File: src/rtl/mac_accumulator.sv
// mac_accumulator: frame accumulator for signed, saturated multiplier products.
//   Beats are summed into a signed ACC_W accumulator that saturates
//   symmetrically. A frame closes on in_last or on the LEN-th beat. The
//   frame sum is then saturated to DATA_W and held on out_data until the
//   consumer takes it.
// Ports:
//   clk, rst_n            clock; asynchronous active-low reset
//   clr                   synchronous frame abort (drops any beat this cycle)
//   in_valid/in_ready     input handshake; in_data is the sample, in_last closes the frame
//   out_valid/out_ready   result handshake; out_data is the saturated sum
//   out_ovf               saturation occurred somewhere in the held frame
//   busy                  a frame is open (ACCUM or OUTPUT)
module mac_accumulator #(
  parameter int DATA_W = 16,
  parameter int ACC_W  = 24,
  parameter int LEN    = 16
) (
  input  logic              clk,
  input  logic              rst_n,
  input  logic              clr,
  input  logic              in_valid,
  output logic              in_ready,
  input  logic [DATA_W-1:0] in_data,
  input  logic              in_last,
  output logic              out_valid,
  input  logic              out_ready,
  output logic [DATA_W-1:0] out_data,
  output logic              out_ovf,
  output logic              busy
);

  localparam int CNT_W = $clog2(LEN + 1);
  localparam logic [CNT_W-1:0] LEN_C = CNT_W'(LEN);

  // Symmetric clamp values: the most negative code is never produced.
  localparam logic signed [ACC_W-1:0] ACC_POS = {1'b0, {(ACC_W-1){1'b1}}};
  localparam logic signed [ACC_W-1:0] ACC_NEG = {1'b1, {(ACC_W-2){1'b0}}, 1'b1};
  localparam logic signed [ACC_W-1:0] D_POS   = {{(ACC_W-DATA_W+1){1'b0}}, {(DATA_W-1){1'b1}}};
  localparam logic signed [ACC_W-1:0] D_NEG   = {{(ACC_W-DATA_W+1){1'b1}}, {(DATA_W-2){1'b0}}, 1'b1};

  typedef enum logic [1:0] {
    IDLE,
    ACCUM,
    OUTPUT
  } state_t;

  state_t state, state_next;

  logic signed [ACC_W-1:0] acc, acc_new;
  logic signed [ACC_W:0]   sum;
  logic [CNT_W-1:0]        cnt, cnt_new;
  logic                    ovf, ovf_new;
  logic                    acc_clamp;
  logic                    sat_clamp;
  logic [DATA_W-1:0]       sat_data;
  logic                    accept;
  logic                    close;

  // Datapath: next accumulator, count, sticky overflow and saturated result.
  always_comb begin
    sum       = '0;
    acc_new   = '0;
    acc_clamp = 1'b0;
    cnt_new   = '0;
    ovf_new   = 1'b0;
    sat_clamp = 1'b0;
    sat_data  = '0;

    // One guard bit; in IDLE the previous accumulator is ignored so the
    // beat loads rather than adds.
    sum = {{(ACC_W+1-DATA_W){in_data[DATA_W-1]}}, in_data};
    if (state == ACCUM) begin
      sum = sum + {acc[ACC_W-1], acc};
    end

    // Overflow when the guard bit disagrees with the ACC_W sign bit.
    acc_clamp = sum[ACC_W] != sum[ACC_W-1];
    if (acc_clamp) begin
      acc_new = sum[ACC_W] ? ACC_NEG : ACC_POS;
    end else begin
      acc_new = sum[ACC_W-1:0];
    end

    cnt_new = (state == ACCUM) ? cnt + 1'b1 : CNT_W'(1);
    ovf_new = ((state == ACCUM) && ovf) || acc_clamp;

    if (acc_new > D_POS) begin
      sat_clamp = 1'b1;
      sat_data  = {1'b0, {(DATA_W-1){1'b1}}};
    end else if (acc_new < D_NEG) begin
      sat_clamp = 1'b1;
      sat_data  = {1'b1, {(DATA_W-2){1'b0}}, 1'b1};
    end else begin
      sat_data  = acc_new[DATA_W-1:0];
    end
  end

  // FSM state register.
  always_ff @(posedge clk or negedge rst_n) begin
    if (!rst_n) begin
      state <= IDLE;
    end else begin
      state <= state_next;
    end
  end

  // FSM next state and handshake outputs.
  always_comb begin
    state_next = state;
    in_ready   = (state != OUTPUT);
    out_valid  = (state == OUTPUT);
    busy       = (state != IDLE);
    accept     = in_valid && (state != OUTPUT) && !clr;
    close      = accept && (in_last || (cnt_new == LEN_C));

    if (clr) begin
      state_next = IDLE;
    end else begin
      case (state)
        IDLE:    if (accept) state_next = close ? OUTPUT : ACCUM;
        ACCUM:   if (close)  state_next = OUTPUT;
        OUTPUT:  if (out_ready) state_next = IDLE;
        default: state_next = IDLE;
      endcase
    end
  end

  // Accumulator, counter, sticky flag and result registers.
  always_ff @(posedge clk or negedge rst_n) begin
    if (!rst_n) begin
      acc      <= '0;
      cnt      <= '0;
      ovf      <= 1'b0;
      out_data <= '0;
      out_ovf  <= 1'b0;
    end else if (clr) begin
      acc      <= '0;
      cnt      <= '0;
      ovf      <= 1'b0;
      out_data <= '0;
      out_ovf  <= 1'b0;
    end else if (out_valid && out_ready) begin
      acc <= '0;
      cnt <= '0;
      ovf <= 1'b0;
    end else if (accept) begin
      acc <= acc_new;
      cnt <= cnt_new;
      ovf <= ovf_new || (close && sat_clamp);
      if (close) begin
        out_data <= sat_data;
        out_ovf  <= ovf_new || sat_clamp;
      end
    end
  end

endmodule

File: config.mk
export PLATFORM = ihp-sg13g2
export DESIGN_NAME = mac_accumulator
export DESIGN_NICKNAME = d
export VERILOG_FILES = /design/src/rtl/mac_accumulator.sv
export SDC_FILE = /design/constraint.sdc
export NUM_CORES = 1
export LEC_CHECK = 0
export BUFFER_PORTS_ARGS = -buffer_cell sg13g2_buf_1
export CELL_PAD_IN_SITES_DETAIL_PLACEMENT = 0
export CELL_PAD_IN_SITES_GLOBAL_PLACEMENT = 1
export CORE_UTILIZATION = 47
export CTS_CLUSTER_SIZE = 8
export DETAILED_ROUTE_END_ITERATION = 10
export PLACE_DENSITY_LB_ADDON = 0.1
export SYNTH_ARGS = -nofsm -noshare
export SYNTH_HDL_FRONTEND = slang
export SYNTH_SLANG_ARGS = --single-unit
File: constraint.sdc
create_clock -name clk -period 2.7 [get_ports clk]
set_input_delay 0 -clock clk [delete_from_list [all_inputs] [get_ports clk]]
set_output_delay 0 -clock clk [all_outputs]
set_load 0.1 [all_outputs]
==> results.yml, run 1 <==
cells_and_area:
  areaGrowthSynthToFinish_pct: 6.28
  nNetsFinal: 727
  final_area_um2: 8600
  drive_gt1_share_pct: 4.08
  multi_input_area_um2: 4930
  num_antenna_cells: 0
  register_area_um2: 2400
  filler_cell_count: 1052
floorplanning:
  row_count: 34
  io_pins: 42
  dieWidth_um: 166
  die_h_um: 166
  coreArea_um2: 16800
  die-area_um2: 27600
  start_util_pct: 48.2
  tap-cell-count: 0
synth:
  ys_ff_latch: 49
  syn_inst: 633
  synth.avg_cell_area_um2: 12.8
  syn_nets: 655
  synth_area_um2: 8090
  yosysUniqueCellTypes: 35
  synth-seq-area-share_pct: 29.7
  synth_warnings: 1
detailed_routing:
  wire_per_inst_um: 26.6
  initialDrtViolationCount: 291
  ant_nets: 0
  vias: 4847
  wl_mm: 18.9
  dr.pass1.iters: 4
  vias_per_cell: 6.83
  drc: 0
timing:
  finClkSkew_ns: 0.0107
  relSlewSlack_pct: 82.7
  fin_setup_tns_ns: 0
  setup_violations: 0
  final_hold_viol_count: 0
  fmax_mhz: 393
  drv_fanout: 0
  period_share_pct: 94.2
  max_slew.worst_pin.slew_ns: 0.434
  period_minus_slack_ns: 2.54
  maxSlewViolCount: 0
clock_network:
  cts_buffer_depth: 2
  path_clk_slew_ns: 0.05
  cts.root.buffer_cell: "buf_4"
  htreeDepth: 3
  clock_latency_ns: 0.24
  cts_sinks: 49
  cts_tree: "built"
  cts_buffers: 9
placed_design:
  portBuffers: 41
  place_area_um2: 8260
  gp_congestion: 0.495
  dp_hpwl_mm: 15.2
global_routing:
  grt_max_degree: 9
  grt_pass1_vias: 4741
  antenna_found_initial: 0
  overflow: 0
  grt_pass1_wl_mm: 30.2
  grt_usage_pct: 9.18
worst_setup_path:
  cp_slowest_cell: "dfrbpq_1"
  crit_buf_inv: 1
  crit_family: "simple AND/OR/NAND/NOR gates"
  arrival_ns: 2.64
  r2r_cells: 13
  path_cells: "xnor2_1 -> nor4_2 -> o21ai_1 -> nand2_1 -> nor3_2 -> o21ai_1 -> or4_1 -> or4_1 -> o21ai_1 -> nand4_1 -> a21o_2 -> buf_4 -> o21ai_1"
  crit_top_cell: "o21ai_1"
  path_depth: 13
  critPathRequiredTime_ns: 2.80
  start_kind: "flip-flop"
  crit_start: "acc[12]$_DFFE_PN0P_"
  slowest_delay_ns: 0.25
  r2r-end: "out_data[8]$_DFFE_PN0P_"
  cp_max_fo: 8
  setup.worst_path.end: "out_data[8]$_DFFE_PN0P_"
  crit_type: "reg2reg"
  r2r-start: "acc[12]$_DFFE_PN0P_"
  timing.reg2reg.setup_slack_ns: 0.16
  endpoint_kind: "flip-flop"
job:
  drv_cap: 0
power_and_ir_drop:
  p_per_area_nw_per_um2: 216
  p_leak_uw: 0.531
  peakVddDrop_uv: 2100
status:
  status: "complete, no violations"
hold_path:
  hold_path_class: "in2async"
-- synth_stat cells (all sizes together) --
cell / number / area share, %
nor2b: 9 / 1.0
nand3: 19 / 2.1
dfrbpq: 49 / 30
nand2: 55 / 4.9
o21ai: 74 / 8.3
nor3: 25 / 2.9
xnor2: 19 / 3.4
and4: 5 / 0.90
or2: 16 / 1.8
nor4: 13 / 1.9
buf: 59 / 7.6
nand4: 12 / 1.6
mux2: 3 / 0.67
nor2: 45 / 4.0
or4: 4 / 0.72
or3: 6 / 0.94
xor2: 15 / 2.7
inv: 34 / 2.3
a221oi: 18 / 3.2
and3: 8 / 1.3
a21oi: 64 / 7.2
and2: 21 / 2.4
nand2b: 11 / 1.2
nand3b: 3 / 0.47
a22oi: 25 / 3.4
a21o: 21 / 3.3
-- per-layer routing --
metal   part of all wire (%)  wire [um]  global-route usage, %
Metal3                    42       7990                   13.8
Metal4                   4.7        886                      0
Metal5                     0          0                      0
Metal2                    53      10000                   24.2
-- state kept, by name (all words and copies together), names as in the netlist --
name,flops
out_ovf,1
ovf,1
cnt,5
out_data,16
acc,24
state,2
-- through the flow --
step / hold WS [ns] / worst slack (ns) / utilization, % / power (uW) / std cells
final: 0.0378 / 0.158 / 51.2 / 1860 / 710
after global routing: 0.0203 / -0.00106 / 51.2 / 1940 / 710
after CTS: 0.0250 / 0.125 / 50.5 / 1850 / 699
after detailed placement: 0.218 / 0.148 / 49.3 / 1550 / 681
after global placement: 0.215 / 0.221 / 49.3 / 1540 / 681
after floorplan: 0.0970 / 0.240 / - / 1440 / 633
-- report_power, final --
| group | switching (uW) | internal (uW) |
|---|---|---|
| sequential | 35.9 | 1040 |
| combinational | 324 | 149 |
| clock | 177 | 131 |
-- layout by cell type (no fill, tap or decap), types with 2 or more instances in the layout --
| cell type | synthesis | routed |
|---|---|---|
| nor3_1 | 24 | 24 |
| buf_4 | 9 | 11 |
| nand3b_1 | 3 | 3 |
| a221oi_1 | 18 | 18 |
| nand4_1 | 12 | 12 |
| nand2_1 | 55 | 55 |
| a21o_1 | 21 | 20 |
| buf_2 | 7 | 6 |
| o21ai_1 | 74 | 74 |
| a22oi_1 | 25 | 25 |
| mux2_1 | 3 | 3 |
| a21oi_1 | 63 | 61 |
| nor4_2 | 1 | 3 |
| xnor2_1 | 19 | 19 |
| and2_1 | 20 | 20 |
| nand2b_1 | 11 | 11 |
| nor4_1 | 12 | 10 |
| nor2_1 | 45 | 44 |
| a21oi_2 | 1 | 3 |
| or2_1 | 15 | 15 |
| and4_1 | 5 | 5 |
| dfrbpq_1 | 49 | 48 |
| and3_1 | 8 | 8 |
| dlygate4sd3_1 | 0 | 2 |
| or3_1 | 6 | 6 |
| xor2_1 | 15 | 15 |
| nand3_1 | 19 | 19 |
| or4_1 | 4 | 4 |
| inv_1 | 34 | 41 |
| buf_1 | 39 | 110 |
| nor2b_1 | 9 | 9 |
-- cell families (layout without fill, tap and decap cells) --
| family | after synthesis | in the layout | synth area share (%) |
|---|---|---|---|
| AO/OA/AOI/OAI | 202 | 202 | 25.4 |
| XOR/XNOR | 34 | 34 | 6.10 |
| buffers and inverters | 93 | 170 | 9.89 |
| flip-flops | 49 | 49 | 29.7 |
| multiplexers | 3 | 3 | 0.673 |
| AND/OR/NAND/NOR | 252 | 252 | 28.2 |
-- worst reg2reg max path: stages (launching register included) --
cell	delay, ns
dfrbpq_1	0.25
xnor2_1	0.19
nor4_2	0.11
o21ai_1	0.16
nand2_1	0.20
nor3_2	0.22
o21ai_1	0.12
or4_1	0.22
or4_1	0.21
o21ai_1	0.12
nand4_1	0.17
a21o_2	0.23
buf_4	0.12
o21ai_1	0.09
-- timing repair --
action,CTS,global route
hold buffers,2,0
setup buffers,0,11
resized for setup,0,7
endpoints found under the setup margin,0,13
endpoints found under the hold margin,2,0
-- worst min-delay path by stage --
stage	start	endpoint	cells after the start	slack (ns)
4_1_cts	rst_n	out_data[6]$_DFFE_PN0P_	1	0.03
3_5_place_dp	clr	cnt[0]$_DFFE_PN0P_	2	0.22
6_report	rst_n	out_data[6]$_DFFE_PN0P_	1	0.04
5_1_grt	rst_n	out_data[5]$_DFFE_PN0P_	1	0.02
2_1_floorplan	rst_n	acc[0]$_DFFE_PN0P_	0	0.1
3_3_place_gp	clr	cnt[0]$_DFFE_PN0P_	2	0.22
-- final cells by class --
cell class / instances / area share [%]
sequential: 49 / 27.9
inverter: 34 / 2.15
clock inverter: 7 / 0.443
multi-input combinational: 491 / 57.3
clock buffer: 9 / 1.52
timing repair buffer: 120 / 10.6
Power figures use the tool's default switching activity.
==> inputs of run 2 (changes only) <==
- SETUP_SLACK_MARGIN: default -> 0.2
==> run 2 against run 1 <==
  * Via count grew 2.6%
  * Largest cell class unchanged
  * Register-to-register slack gained 0.11 ns
  * Clock skew is essentially flat
  * Hold slack is essentially flat
  * Maximum frequency grew 4.4%
  * Die area is the same
  * Clock power is essentially flat
  * Global-route usage is essentially flat
==> results.yml, run 2 (synthesis gave the netlist of run 1 again) <==
cells_and_area:
  mostFrequentLayoutCell: "buf_1"
  drive_gt1_share_pct: 7.71
  nNetsFinal: 756
  top_register: "acc"
  final_core_util_pct: 53.2
  largest_reg_flops: 24
  layout_common_cells: "132 x buf_1, 74 x o21ai_1, 58 x a21oi_1, 54 x nand2_1"
  final_area_um2: 8920
  register_area_um2: 2420
  num_antenna_cells: 0
  top_regs: "acc x24, out_data x16, cnt x5"
  filler_cell_count: 1050
  multi_input_area_um2: 4970
  areaGrowthSynthToFinish_pct: 10.3
detailed_routing:
  wl_metal4_um: 810
  ant_nets: 0
  dr.pass1.iters: 4
  drt-metal2-wl_mm: 10.4
  initialDrtViolationCount: 365
  vias_per_cell: 6.73
  drc: 0
  wl_mm: 19.4
  vias: 4973
  wl_metal3_mm: 8.11
  wire_per_inst_um: 26.2
power_and_ir_drop:
  p_total_uw: 1880
  peakVddDrop_uv: 2440
  p_leak_uw: 0.513
  p_per_area_nw_per_um2: 211
timing:
  fmax_mhz: 411
  period_minus_slack_ns: 2.43
  finClkSkew_ns: 0.0109
  relSlewSlack_pct: 82.9
  setup_violations: 0
  rsz0062_at_grt: "yes"
  maxSlewViolCount: 0
  period_share_pct: 90.2
  max_slew.worst_pin.slew_ns: 0.429
  drv_fanout: 0
  final_hold_viol_count: 0
  fin_setup_tns_ns: 0
floorplanning:
  coreArea_um2: 16800
  row_count: 34
  dieWidth_um: 166
  tap-cell-count: 0
  start_util_pct: 48.2
  io_pins: 42
  die-area_um2: 27600
  die_h_um: 166
placed_design:
  portBuffers: 41
  dp_hpwl_mm: 15.2
  place_area_um2: 8260
  gp_congestion: 0.495
global_routing:
  grt_pass1_wl_mm: 30.3
  grt_usage_pct: 9.20
  antenna_found_initial: 0
  grt_max_degree: 9
  grt_pass1_vias: 4781
  overflow: 0
worst_setup_path:
  r2r-start: "acc[8]$_DFFE_PN0P_"
  start_kind: "flip-flop"
  timing.reg2reg.setup_slack_ns: 0.27
  arrival_ns: 2.53
  endpoint_kind: "flip-flop"
  critPathRequiredTime_ns: 2.79
  crit_type: "reg2reg"
  r2r-end: "out_data[10]$_DFFE_PN0P_"
  cp_max_fo: 6
  r2r_cells: 14
clock_network:
  cts_sinks: 49
  path_clk_slew_ns: 0.06
  cts.root.buffer_cell: "buf_4"
  htreeDepth: 3
  cts_buffers: 9
  clock_latency_ns: 0.24
  cts_buffer_depth: 2
  cts_tree: "built"
status:
  status: "complete, no violations"
hold_path:
  hold_path_class: "in2async"
job:
  drv_cap: 0
## run 2: power breakdown
part	internal, uW	switching (uW)
Clock	131	178
Combinational	162	332
Sequential	1050	35.4
Total	1340	545
## run 2: how the worst max path moves through the flow
| stage | from | to | slack, ns |
|---|---|---|---|
| 2_1_floorplan | state[1]$_DFFE_PN0P_ | out_data[8]$_DFFE_PN0P_ | 0.24 |
| 3_3_place_gp | acc[11]$_DFFE_PN0P_ | out_data[6]$_DFFE_PN0P_ | 0.22 |
| 3_5_place_dp | acc[7]$_DFFE_PN0P_ | out_data[8]$_DFFE_PN0P_ | 0.15 |
| 4_1_cts | acc[13]$_DFFE_PN0P_ | out_data[8]$_DFFE_PN0P_ | 0.20 |
| 5_1_grt | acc[13]$_DFFE_PN0P_ | out_data[10]$_DFFE_PN0P_ | 0.11 |
| 6_report | acc[8]$_DFFE_PN0P_ | out_data[10]$_DFFE_PN0P_ | 0.27 |
## run 2: critical path, cell delays in order (launching register included)
cell and delay (ns):
dfrbpq_2 0.22, xor2_1 0.15, and4_1 0.22, nand3_1 0.13, a21o_1 0.18, nand3_1 0.08
buf_2 0.11, a22oi_1 0.07, a221oi_1 0.28, o21ai_1 0.11, o21ai_1 0.13, nand4_1 0.18
a21o_2 0.22, buf_1 0.10, o21ai_1 0.10
## run 2: stage by stage
step                cells  worst slack (ns)  hold slack, ns
global placement      681             0.221           0.215
finish                739             0.266          0.0375
global route          739             0.112          0.0203
floorplan             633             0.240          0.0970
CTS                   708             0.200          0.0250
detailed placement    681             0.148           0.218
## run 2: area by class of cell
class,count,area share (%)
inverters,34,2.07
multi-input cells,491,55.7
flip-flops and latches,49,27.1
repair buffers,149,13.2
clock inverters,7,0.427
clock buffers,9,1.46
## run 2: layer usage
| metal | part of all wire, % | GRT usage, % |
|---|---|---|
| Metal2 | 54 | 24.2 |
| Metal3 | 42 | 13.8 |
| Metal4 | 4.2 | 0 |
| Metal5 | 0.19 | 0 |
## run 2: what timing repair did
| item | in CTS | in global routing |
|---|---|---|
| pin swaps | 6 | 29 |
| hold buffers | 2 | 0 |
| gates resized for setup | 4 | 33 |
| hold endpoints to repair | 2 | 0 |
| setup buffers | 9 | 31 |
| endpoints found under the setup margin | 8 | 17 |
